==> src/rtl/ht_celltest_pkg.sv <==
// Shared types and LFSR helpers for the cell-chain tester.
// Optional first-mismatch capture is enabled with HT_CELLTEST_FIRST_ERR_EN.
package ht_celltest_pkg;

  typedef enum logic [1:0] {
    IDLE  = 2'd0,
    FLUSH = 2'd1,
    RUN   = 2'd2,
    DONE  = 2'd3
  } state_e;

  // Fibonacci taps for x^16+x^14+x^13+x^11+1 (bits 15,13,12,10)
  localparam logic [15:0] LFSR_TAPS    = 16'hB400;
  localparam logic [15:0] DEFAULT_SEED = 16'hACE1;

  function automatic logic [15:0] lfsr_next(input logic [15:0] s);
    return {s[14:0], ^(s & LFSR_TAPS)};
  endfunction

endpackage

==> src/rtl/ht_shift_chain.sv <==
// WIDTH-lane x DEPTH-stage register chain; the place where custom cells are swapped in.
// Shifts when en is high, holds otherwise, clears synchronously on RESET.
module ht_shift_chain #(
  parameter int WIDTH = 4,
  parameter int DEPTH = 8
) (
  input  logic             CLK,
  input  logic             RESET,
  input  logic             en,
  input  logic [WIDTH-1:0] d,
  output logic [WIDTH-1:0] q
);

  logic [WIDTH-1:0] stage_q [DEPTH];
  logic [WIDTH-1:0] stage_d [DEPTH];

  always_comb begin
    for (int i = 0; i < DEPTH; i++) stage_d[i] = stage_q[i];
    if (en) begin
      stage_d[0] = d;
      for (int i = 1; i < DEPTH; i++) stage_d[i] = stage_q[i-1];
    end
  end

  always_ff @(posedge CLK) begin
    if (RESET) begin
      for (int i = 0; i < DEPTH; i++) stage_q[i] <= '0;
    end else begin
      for (int i = 0; i < DEPTH; i++) stage_q[i] <= stage_d[i];
    end
  end

  assign q = stage_q[DEPTH-1];

endmodule

==> src/rtl/ht_cell_chain_tester.sv <==
// On-chip tester: drives an LFSR pattern through ht_shift_chain and checks it with a delayed LFSR.
// Define HT_CELLTEST_FIRST_ERR_EN to add first_err_idx / first_err_lanes outputs.
import ht_celltest_pkg::*;

module ht_cell_chain_tester #(
  parameter int WIDTH = 4,
  parameter int DEPTH = 8,
  parameter int LEN_W = 8,
  parameter int CNT_W = 16
) (
  input  logic             CLK,
  input  logic             RESET,
  input  logic             start,
  input  logic [LEN_W-1:0] n_vectors,
  input  logic [15:0]      seed,
  input  logic [WIDTH-1:0] inject,
  output logic             busy,
  output logic             done,
  output logic             pass,
  output logic [CNT_W-1:0] err_count,
  output logic [WIDTH-1:0] chain_out
`ifdef HT_CELLTEST_FIRST_ERR_EN
  ,
  output logic [LEN_W-1:0] first_err_idx,
  output logic [WIDTH-1:0] first_err_lanes
`endif
);

  // Run counter must reach n_vectors+DEPTH-1 for the largest n_vectors.
  localparam int RUN_W = $clog2((1 << LEN_W) + DEPTH);

  state_e           state_q, state_d;
  logic [RUN_W-1:0] cnt_q, cnt_d;
  logic [LEN_W-1:0] n_q, n_d;
  logic [15:0]      gen_q, gen_d;
  logic [15:0]      chk_q, chk_d;
  logic [CNT_W-1:0] err_q, err_d;
  logic             chain_en;
  logic [WIDTH-1:0] chain_in;
  logic [WIDTH-1:0] chain_q;
  logic [WIDTH-1:0] mism;
  logic [RUN_W-1:0] k_last;
  logic [15:0]      seed_eff;
`ifdef HT_CELLTEST_FIRST_ERR_EN
  logic [LEN_W-1:0] fe_idx_q, fe_idx_d;
  logic [WIDTH-1:0] fe_lanes_q, fe_lanes_d;
`endif

  ht_shift_chain #(
    .WIDTH(WIDTH),
    .DEPTH(DEPTH)
  ) u_chain (
    .CLK  (CLK),
    .RESET(RESET),
    .en   (chain_en),
    .d    (chain_in),
    .q    (chain_q)
  );

  assign seed_eff = (seed == 16'h0) ? DEFAULT_SEED : seed;
  assign mism     = chain_q ^ chk_q[WIDTH-1:0];
  assign k_last   = RUN_W'(n_q) + RUN_W'(DEPTH - 1);

  always_comb begin
    state_d  = state_q;
    cnt_d    = cnt_q;
    n_d      = n_q;
    gen_d    = gen_q;
    chk_d    = chk_q;
    err_d    = err_q;
    chain_en = 1'b0;
    chain_in = '0;
`ifdef HT_CELLTEST_FIRST_ERR_EN
    fe_idx_d   = fe_idx_q;
    fe_lanes_d = fe_lanes_q;
`endif
    case (state_q)
      IDLE, DONE: begin
        if (start) begin
          state_d = FLUSH;
          cnt_d   = '0;
          n_d     = n_vectors;
          gen_d   = seed_eff;
          chk_d   = seed_eff;
          err_d   = '0;
`ifdef HT_CELLTEST_FIRST_ERR_EN
          fe_idx_d   = '0;
          fe_lanes_d = '0;
`endif
        end
      end
      FLUSH: begin
        chain_en = 1'b1;
        if (cnt_q == RUN_W'(DEPTH - 1)) begin
          state_d = RUN;
          cnt_d   = '0;
        end else begin
          cnt_d = cnt_q + 1'b1;
        end
      end
      RUN: begin
        chain_en = 1'b1;
        if (cnt_q < RUN_W'(n_q)) begin
          chain_in = gen_q[WIDTH-1:0] ^ inject;
          gen_d    = lfsr_next(gen_q);
        end
        // Vector k-DEPTH reaches the chain output on this cycle
        if (cnt_q >= RUN_W'(DEPTH)) begin
          chk_d = lfsr_next(chk_q);
          if ((|mism) && !(&err_q)) err_d = err_q + 1'b1;
`ifdef HT_CELLTEST_FIRST_ERR_EN
          if ((|mism) && (fe_lanes_q == '0)) begin
            fe_idx_d   = LEN_W'(cnt_q - RUN_W'(DEPTH));
            fe_lanes_d = mism;
          end
`endif
        end
        if (cnt_q == k_last) begin
          state_d = DONE;
        end else begin
          cnt_d = cnt_q + 1'b1;
        end
      end
      default: state_d = IDLE;
    endcase
  end

  always_ff @(posedge CLK) begin
    if (RESET) begin
      state_q <= IDLE;
      cnt_q   <= '0;
      n_q     <= '0;
      gen_q   <= '0;
      chk_q   <= '0;
      err_q   <= '0;
`ifdef HT_CELLTEST_FIRST_ERR_EN
      fe_idx_q   <= '0;
      fe_lanes_q <= '0;
`endif
    end else begin
      state_q <= state_d;
      cnt_q   <= cnt_d;
      n_q     <= n_d;
      gen_q   <= gen_d;
      chk_q   <= chk_d;
      err_q   <= err_d;
`ifdef HT_CELLTEST_FIRST_ERR_EN
      fe_idx_q   <= fe_idx_d;
      fe_lanes_q <= fe_lanes_d;
`endif
    end
  end

  assign busy      = (state_q == FLUSH) || (state_q == RUN);
  assign done      = (state_q == DONE);
  assign pass      = done && (err_q == '0);
  assign err_count = err_q;
  assign chain_out = chain_q;
`ifdef HT_CELLTEST_FIRST_ERR_EN
  assign first_err_idx   = fe_idx_q;
  assign first_err_lanes = fe_lanes_q;
`endif

endmodule

==> config.mk <==
export PLATFORM = ihp-sg13g2
export DESIGN_NAME = ht_cell_chain_tester
export DESIGN_NICKNAME = d
export VERILOG_FILES = /design/src/rtl/ht_celltest_pkg.sv /design/src/rtl/ht_shift_chain.sv /design/src/rtl/ht_cell_chain_tester.sv
export SDC_FILE = /design/constraint.sdc
export NUM_CORES = 1
export LEC_CHECK = 0
export ABC_AREA = 1
export BUFFER_PORTS_ARGS = -buffer_cell sg13g2_buf_2
export CORE_AREA = 18 18 177 141
export DETAILED_ROUTE_END_ITERATION = 12
export DIE_AREA = 0 0 195 159
export PLACE_DENSITY = 0.78
export SLEW_MARGIN = 20
export SYNTH_ARGS = -nofsm -noshare
export SYNTH_HDL_FRONTEND = slang
export SYNTH_HIERARCHICAL = 1
export SYNTH_SLANG_ARGS = --single-unit
==> constraint.sdc <==
create_clock -name CLK -period 2.6 [get_ports CLK]
set_clock_uncertainty 0.15 [all_clocks]
set_input_delay 0.26 -clock CLK [delete_from_list [all_inputs] [get_ports CLK]]
set_output_delay 0.26 -clock CLK [all_outputs]
set_load 0.02 [all_outputs]
==> impl_metrics.ini, run 1 <==
[outcome]
status = finished with violations
violations = max-fanout violations

[min_path]
whs_path_depth = 3
hold_class = in2reg
hold_path.startpoint = n_vectors[6]
min_to = n_q[6]

[cts]
clockBufferDepth = 2
cts-root-buf = buf_8
cts_hold_buf = 6
htree_levels = 4
clk_pin_slew_ns = 0.03
cts_tree = done
post_cts_resized = 0
cts_setup_buffers = 0
cts.sinks = 99
cts_made_buffers = 17
clk_latency_ns = 0.30

[timing]
maxSlewViolCount = 0
rsz0062_at_grt = false
fin_crit_ns = 2.17
setup_ws_ns = 0.430
holdWs_ns = 0.0350
setup_tns_ns = 0
max-slew-margin-rel = 0.863
period_share = 0.834
finalHoldViolations = 0
worstMarginPinSlew_ns = 0.344
setup_violations = 0
fmax_ghz = 0.461
drv_fanout = 1

[synthesis]
synth_top_area_cell = dfrbpq_1
synthTopCellsByArea = dfrbpq_1 43%, nand2_1 8.9%, a21oi_1 7.4%
synth_flop_cell = dfrbpq_1
syn_area_um2 = 11200
ys_ff_latch = 99
yosysUniqueCellTypes = 34
yosysTopAreaCellShare = 0.433
synth.most_common_cell = nand2_1
syn_inst = 779
avgSynthCellArea_um2 = 14.4
yosys_warnings = 4
seq_area_frac_synth = 0.433
synthTopCellsByCount = 137 x nand2_1, 99 x dfrbpq_1, 91 x a21oi_1

[route]
wl_metal2_um = 10300
drt_first_pass_iters = 4
ant_nets = 0
viasPerCell = 5.23
wirelength_um = 19100
post-route-drc-count = 0
first_iter_violations = 257
vias = 5123
wl_metal4_um = 662
wl_metal3_um = 8170
wire_per_inst_um = 19.5
highest_layer = Metal4

[floorplanning]
start_util = 0.584
design.core.area_um2 = 19200
tap_cells = 0
dieArea_um2 = 31000
dieWidth_um = 195
fp-row-count = 32
die_h_um = 159
pin_count = 54

[grt]
grt_overflow = 0
antenna_found_initial = 0
grt_usage = 0.0843
grt_pass1_wl_um = 31600
grt_max_degree = 17
grt_pass1_vias = 5294

[layout]
layout-drive-gt1-share = 0.187
fillers = 954
antenna_cells = 0
stdcell_area_um2 = 13100
register_area_um2 = 4850
multi_input_comb_area_um2 = 4740
area_delta_synth_final_pct = 17.2
fin_nets = 1000
utilization = 0.685

[power_and_ir_drop]
clkPwrFrac = 0.225
p_per_area_nw_per_um2 = 476
p_seq_frac = 0.475
power_frac_comb = 0.300
cellLeakagePower_nw = 456
vdd_drop_max_mv = 17.5
power.internal_w = 0.00448
p_sw_w = 0.00177
switching_share = 0.283

[run]
maxCapViolCount = 0

[worst_setup_path]
start_kind = flip-flop
cp.required_ns = 2.62
worst_r2r_path_depth = 14
ff2ff_setup_slack_ns = 0.43
arrival_ns = 2.19
timing.rr.start = err_count[1]
r2r_end = err_count[3]
worst_setup_path_end_kind = flip-flop
critical_path_class = reg2reg
path_max_fanout = 7

[placement]
placed_area_um2 = 12200
dp_hpwl_um = 15000
dp_slack_ns = 0.443
place_congestion = 0.491
port_buffers = 53
[worst max-delay path by stage]
stage,from,endpoint,slack (ns),cells after the start
after floorplan,err_count[1],err_count[5],0.77,14
after global placement,err_count[1],err_count[6],0.58,14
after detailed placement,err_count[1],err_count[1],0.44,14
after CTS,err_count[1],err_count[1],0.43,14
after global routing,err_count[1],err_count[1],0.20,14
final,err_count[1],err_count[3],0.43,14
[layout by cell type, fill, tap and decap left out, types with 38 or more instances in the layout]
cell type	count
dfrbpq_1	99
nor2_1	58
tiehi	99
a21oi_1	91
nand3_1	38
nand2_1	137
buf_2	54
o21ai_1	48
buf_1	50
inv_1	95
[worst max-delay path: stages (launching register included)]
cell      delay [ns]
dfrbpq_1        0.21
nand2_2         0.10
nor3_2          0.09
nand4_1         0.22
nor3_2          0.13
nand4_1         0.23
nor3_2          0.18
nand3_1         0.11
nand2_1         0.06
nand2_2         0.09
buf_1           0.15
buf_1           0.15
nand3_1         0.06
nand2_1         0.05
nor2_1          0.06
[state kept, by name, indices dropped and copies added, names as in the netlist]
name / count
cnt_q: 9
chk_q: 16
gen_q: 16
u_chain/stage_q: 32
err_count: 16
state_q: 2
n_q: 8
[layer usage]
layer   global-route usage  up-vias
Metal2               0.218     2197
Metal4             0.00114        0
Metal5                   0        -
Metal1                   -     2813
Metal3               0.129      113
[stage by stage]
stage / cells / power [W]
after floorplan: 876 / 0.00462
after global placement: 943 / 0.00478
after detailed placement: 943 / 0.00485
after CTS: 979 / 0.00629
after global routing: 980 / 0.00659
final: 980 / 0.00625
[power groups by stage]
| stage | clock (W) | sequential, W | combinational, W |
|---|---|---|---|
| detailed placement | 0 | 0.00299 | 0.00186 |
| global placement | 0 | 0.00297 | 0.00181 |
| finish | 0.00140 | 0.00297 | 0.00188 |
| global route | 0.00149 | 0.00301 | 0.00210 |
| CTS | 0.00143 | 0.00297 | 0.00189 |
| floorplan | 0 | 0.00296 | 0.00166 |
[area by class of cell]
class / instances / share of cell area
Sequential cell: 99 / 0.370
Multi-Input combinational cell: 525 / 0.361
Inverter: 116 / 0.0779
Timing Repair Buffer: 111 / 0.0737
Clock buffer: 17 / 0.0571
Tie cell: 99 / 0.0548
Clock inverter: 13 / 0.00539
[kinds of logic after synthesis]
kind of cell,count (synthesis),share of synthesized area
buffers and inverters,153,0.142
AO/OA/AOI/OAI,142,0.116
XOR/XNOR,14,0.0182
AND/OR/NAND/NOR,369,0.289
other,2,0.00130
flip-flops,99,0.433
(Power assumes the default switching activity.)
==> inputs of run 2 (changes only) <==
--- a/config.mk
+++ b/config.mk
@@ -7,10 +7,10 @@
 export LEC_CHECK = 0
 export ABC_AREA = 1
 export BUFFER_PORTS_ARGS = -buffer_cell sg13g2_buf_2
-export CORE_AREA = 18 18 177 141
+export CORE_AREA = 18 18 184 146
 export DETAILED_ROUTE_END_ITERATION = 12
-export DIE_AREA = 0 0 195 159
-export PLACE_DENSITY = 0.78
+export DIE_AREA = 0 0 202 164
+export PLACE_DENSITY = 0.75
 export SLEW_MARGIN = 20
 export SYNTH_ARGS = -nofsm -noshare
 export SYNTH_HDL_FRONTEND = slang
==> constraint.sdc (replaced) <==
create_clock -name CLK -period 1.9 [get_ports CLK]
set_clock_uncertainty 0.15 [all_clocks]
set_input_delay 0.19 -clock CLK [delete_from_list [all_inputs] [get_ports CLK]]
set_output_delay 0.19 -clock CLK [all_outputs]
set_load 0.02 [all_outputs]
==> run 2 against run 1 <==
Against the previous run:
- the run still ends with max-fanout violations unresolved
- via count is 1.6% higher
- register-to-register slack worse by 0.31 ns
- utilization is 3.7 points lower
- sequential power is 36% higher
- highest routed layer unchanged
- sequential cell count stayed put
- power is 38% higher
- combinational power is 41% higher
- critical path type unchanged
==> impl_metrics.ini, run 2 (same netlist as run 1, synthesis figures left out) <==
[timing]
fmax_ghz = 0.563
setup_violations = 0
worstMarginPinSlew_ns = 0.309
setup_ws_ns = 0.124
maxSlewViolCount = 0
setup_tns_ns = 0
period_share = 0.935
finalHoldViolations = 0
max-slew-margin-rel = 0.877
fin_crit_ns = 1.78
drv_fanout = 1

[route]
wirelength_um = 19200
vias = 5205
first_iter_violations = 304
ant_nets = 0
drt_first_pass_iters = 4
viasPerCell = 5.16
wire_per_inst_um = 19.0
post-route-drc-count = 0

[floorplanning]
dieArea_um2 = 33100
dieWidth_um = 202
die_h_um = 164
start_util = 0.542
design.core.area_um2 = 20700
pin_count = 54
fp-row-count = 33
tap_cells = 0

[grt]
grt_max_degree = 17
grt.busiest_layer = Metal2
grt_usage = 0.0807
grt.metal4_usage = 0.000278
grt_pass1_wl_um = 31600
grt_overflow = 0
grt_pass1_vias = 5443
metal2_usage = 0.190
grtUsagemetal3 = 0.139
antenna_found_initial = 0

[worst_setup_path]
endpoint = err_count[8]
r2r_end = err_count[8]
worst_setup_path_end_kind = flip-flop
cp_slowest_cell = dfrbpq_2
crit_path_start = err_count[1]
cp.required_ns = 1.94
critical_path_buf_inv_count = 3
crit_family = simple AND/OR/NAND/NOR gates
arrival_ns = 1.81
crit_path_max_incr_delay_ns = 0.20
cp.depth = 15
path_max_fanout = 8
ff2ff_setup_slack_ns = 0.12
crit_path_cell_trace = nand2_2, nor3_2, nand4_1, buf_2, nor3_2, nand4_1, nor3_2, nand3_1, nand2_1, nand2_2, nand2_2, inv_4, buf_4, nor2_2, nor2_1
timing.rr.start = err_count[1]
worst_r2r_path_depth = 15
start_kind = flip-flop
critical_path_class = reg2reg

[power_and_ir_drop]
cellLeakagePower_nw = 530
p_per_area_nw_per_um2 = 645
vdd_drop_max_mv = 26.7

[layout]
final_cell_mix = 137 x nand2_1, 99 x tiehi, 97 x dfrbpq_1, 93 x inv_1, 91 x a21oi_1
fin_nets = 1029
antenna_cells = 0
layout_commonest_cell = nand2_1
largest_reg_flops = 32
layout-drive-gt1-share = 0.193
regMostFlops = u_chain/stage_q
area_delta_synth_final_pct = 19.6

[placement]
place_congestion = 0.520
dp_hpwl_um = 14500
port_buffers = 53
dp_slack_ns = -0.0521

[outcome]
status = finished with violations
violations = max-fanout violations

[cts]
cts_made_buffers = 17
clk_pin_slew_ns = 0.03
clk_latency_ns = 0.30
clockBufferDepth = 2
cts.sinks = 99
htree_levels = 4
cts_tree = done
cts-root-buf = buf_8

[min_path]
hold_class = in2reg
whs_path_depth = 5

[run]
maxCapViolCount = 0
## run 2: changes by cell type in the layout (fill, tap and decap cells not counted)
cell           before  now
nor2_1             58   57
inv_2               2    4
buf_2              54   59
inv_1              95   93
dfrbpq_2            0    2
dlygate4sd3_1       7    9
nor2_2             10   11
dfrbpq_1           99   97
buf_4               0    2
buf_1              50   70
## run 2: how the worst min path moves through the flow
stage,startpoint,endpoint,slack [ns]
5_1_grt,seed[8],chk_q[8],0.06
2_1_floorplan,cnt_q[4],cnt_q[4],0.14
6_report,seed[8],chk_q[8],0.05
3_3_place_gp,n_q[5],n_q[5],0.16
3_5_place_dp,n_q[5],n_q[5],0.16
4_1_cts,seed[8],chk_q[8],0.02
## run 2: where the power goes
group	switching, W	total, W	internal (W)
Combinational	0.00141	0.00265	0.00124
Sequential	0.000384	0.00404	0.00366
Clock	0.000648	0.00193	0.00128
## run 2: through the flow
step                instance area, um2  hold slack, ns  total power, W   util  cells
floorplan                        11900           0.136         0.00632      -    876
global placement                 12300           0.163         0.00661  0.595    958
detailed placement               12300           0.160         0.00667  0.595    958
CTS                              13300          0.0246         0.00864  0.645   1003
global route                     13400          0.0604         0.00911  0.648   1009
finish                           13400          0.0468         0.00862  0.648   1009
## run 2: routing by layer
metal | up-vias | routed length, um
Metal5 | - | 0
Metal4 | 0 | 279
Metal3 | 63 | 9280
Metal2 | 2258 | 9590
Metal1 | 2884 | -
## run 2: cell type report
cell class / count / area, um2
tie: 99 / 719
clock inverter: 13 / 70.8
multi-input combinational: 525 / 4740
fill: 1082 / 7280
timing repair buffer: 140 / 1220
inverter: 116 / 1030
clock buffer: 17 / 749
sequential: 99 / 4850
## run 2: worst reg2reg max path: cells and delay by family (launching register included)
kind / cells / stage delay [ns]
and+or+nand+nor: 12 / 1.05
DFF: 1 / 0.20
buffers and inverters: 3 / 0.28
## run 2: what timing repair did
item | in CTS | in global routing
setup endpoints to repair | 9 | 30
endpoints found under the hold margin | 10 | 0
pin swaps | 3 | 7
hold buffers | 9 | 0
gates resized for setup | 2 | 8
setup buffers | 6 | 7
==> inputs of run 3 (changes only) <==
--- a/config.mk
+++ b/config.mk
@@ -7,9 +7,9 @@
 export LEC_CHECK = 0
 export ABC_AREA = 1
 export BUFFER_PORTS_ARGS = -buffer_cell sg13g2_buf_2
-export CORE_AREA = 18 18 184 146
+export CORE_AREA = 20 20 186 148
 export DETAILED_ROUTE_END_ITERATION = 12
-export DIE_AREA = 0 0 202 164
+export DIE_AREA = 0 0 206 168
 export PLACE_DENSITY = 0.75
 export SLEW_MARGIN = 20
 export SYNTH_ARGS = -nofsm -noshare
==> run 3 against run 2 <==
Against the previous run:
- the flow still finishes with violations (max-fanout violations)
- largest power group unchanged
- power rose by 1.1%
- register-to-register slack worse by 0.11 ns
- largest cell class unchanged
- critical endpoint is now err_count[6]
- highest routed layer unchanged
- sequential share of layout area fell by 0.27 points
- first-iteration DRC count shrank 9.9%
- non-clock buffer count decreased by 2
==> impl_metrics.ini, run 3 (same netlist as run 1, synthesis figures left out) <==
[route]
wire_per_inst_um = 19.5
drt_first_pass_iters = 4
viasPerCell = 5.16
post-route-drc-count = 0
ant_nets = 0
wirelength_um = 19700
first_iter_violations = 274
vias = 5198

[run]
maxCapViolCount = 0

[min_path]
whs_path_depth = 5
min_to = chk_q[2]
hold_class = in2reg
hold_path.startpoint = seed[2]

[timing]
setup_ws_ns = 0.0142
setup_violations = 0
fin_crit_ns = 1.89
finalHoldViolations = 0
worstMarginPinSlew_ns = 0.233
setup_tns_ns = 0
holdWs_ns = 0.0453
fmax_ghz = 0.530
drv_fanout = 1
maxSlewViolCount = 0
rsz0062_at_grt = true
period_share = 0.993
max-slew-margin-rel = 0.907

[placement]
dp_slack_ns = 0.0261
dp_hpwl_um = 14800
port_buffers = 53
placed_area_um2 = 12300
place_congestion = 0.515

[worst_setup_path]
cp.required_ns = 1.93
path_max_fanout = 6
timing.rr.start = err_count[0]
r2r_end = err_count[6]
start_kind = flip-flop
worst_setup_path_end_kind = flip-flop
critical_path_class = reg2reg
arrival_ns = 1.91
ff2ff_setup_slack_ns = 0.01
worst_r2r_path_depth = 14

[grt]
grt_max_degree = 17
grtUsagemetal3 = 0.142
grt_pass1_wl_um = 31800
grt.busiest_layer = Metal2
antenna_found_initial = 0
grt_usage = 0.0788
grt.metal4_usage = 0
grt_pass1_vias = 5481
metal2_usage = 0.176
grt_overflow = 0

[floorplanning]
dieWidth_um = 206
pin_count = 54
die_h_um = 168
tap_cells = 0
fp-row-count = 33
dieArea_um2 = 34600
design.core.area_um2 = 20700
start_util = 0.542

[power_and_ir_drop]
p_per_area_nw_per_um2 = 646
vdd_drop_max_mv = 15.7
cellLeakagePower_nw = 534

[layout]
layout_commonest_cell = nand2_1
layout-drive-gt1-share = 0.209
fin_nets = 1027
fillers = 1070
antenna_cells = 0
utilization = 0.653
final_cell_mix = 134 x nand2_1, 99 x tiehi, 96 x dfrbpq_1, 93 x inv_1, 88 x a21oi_1
largest_reg_flops = 32
area_delta_synth_final_pct = 20.5
regMostFlops = u_chain/stage_q
stdcell_area_um2 = 13500

[cts]
cts.sinks = 99
cts_tree = done
clockBufferDepth = 2
htree_levels = 4
cts_made_buffers = 17
clk_pin_slew_ns = 0.03
clk_latency_ns = 0.30
cts-root-buf = buf_8

[outcome]
violations = max-fanout violations
status = finished with violations
-- run 3: how the worst max path moves through the flow --
stage                            start           end  slack (ns)  cells past startpoint
final                     err_count[0]  err_count[6]        0.01                     14
after global routing      err_count[0]  err_count[1]       -0.16                     14
after CTS                 err_count[1]  err_count[8]      0.0004                     14
after detailed placement  err_count[1]  err_count[8]        0.03                     14
after global placement    err_count[1]  err_count[9]        0.12                     14
after floorplan           err_count[1]  err_count[5]        0.07                     14
-- run 3: metrics by stage --
| stage | total power (W) | std cells |
|---|---|---|
| floorplan | 0.00632 | 876 |
| global placement | 0.00661 | 953 |
| detailed placement | 0.00666 | 953 |
| CTS | 0.00863 | 992 |
| global route | 0.00919 | 1007 |
| finish | 0.00872 | 1007 |
-- run 3: worst max-delay path: stages, from the launching register on --
cell and delay (ns):
dfrbpq_2 0.20, nand2_2 0.07, nor3_2 0.11, nand4_1 0.20, nor3_2 0.14, nand4_1 0.16
nor3_2 0.14, nand3_1 0.09, nand2_1 0.06, nand2_2 0.10, buf_8 0.11, buf_2 0.08
nand3_1 0.05, nand2_1 0.05, nor2_1 0.06
-- run 3: where the power goes --
part           internal [W]  switching [W]  total [W]
Sequential          0.00366       0.000398    0.00406
Clock               0.00128       0.000654    0.00194
Combinational       0.00130        0.00143    0.00272
-- run 3: cell type report --
cell class                      count  area (um2)  share of cell area
Clock buffer                       17         749              0.0556
Clock inverter                     13        70.8             0.00525
Inverter                          116        1030              0.0760
Multi-Input combinational cell    525        4780               0.355
Sequential cell                    99        4860               0.360
Tie cell                           99         719              0.0533
Timing Repair Buffer              138        1290              0.0954
-- run 3: repair_timing --
action                                 CTS  global route
endpoints found under the hold margin   12             0
setup buffers                            0            15
setup endpoints to repair                0            43
hold buffers                             9             0
resized for setup                        0            27
-- run 3: per-layer routing --
layer | vias up | wire length, um | share of wire
Metal1 | 2867 | - | -
Metal5 | - | 0 | 0
Metal4 | 0 | 402 | 0.020
Metal2 | 2262 | 9610 | 0.49
Metal3 | 69 | 9660 | 0.49
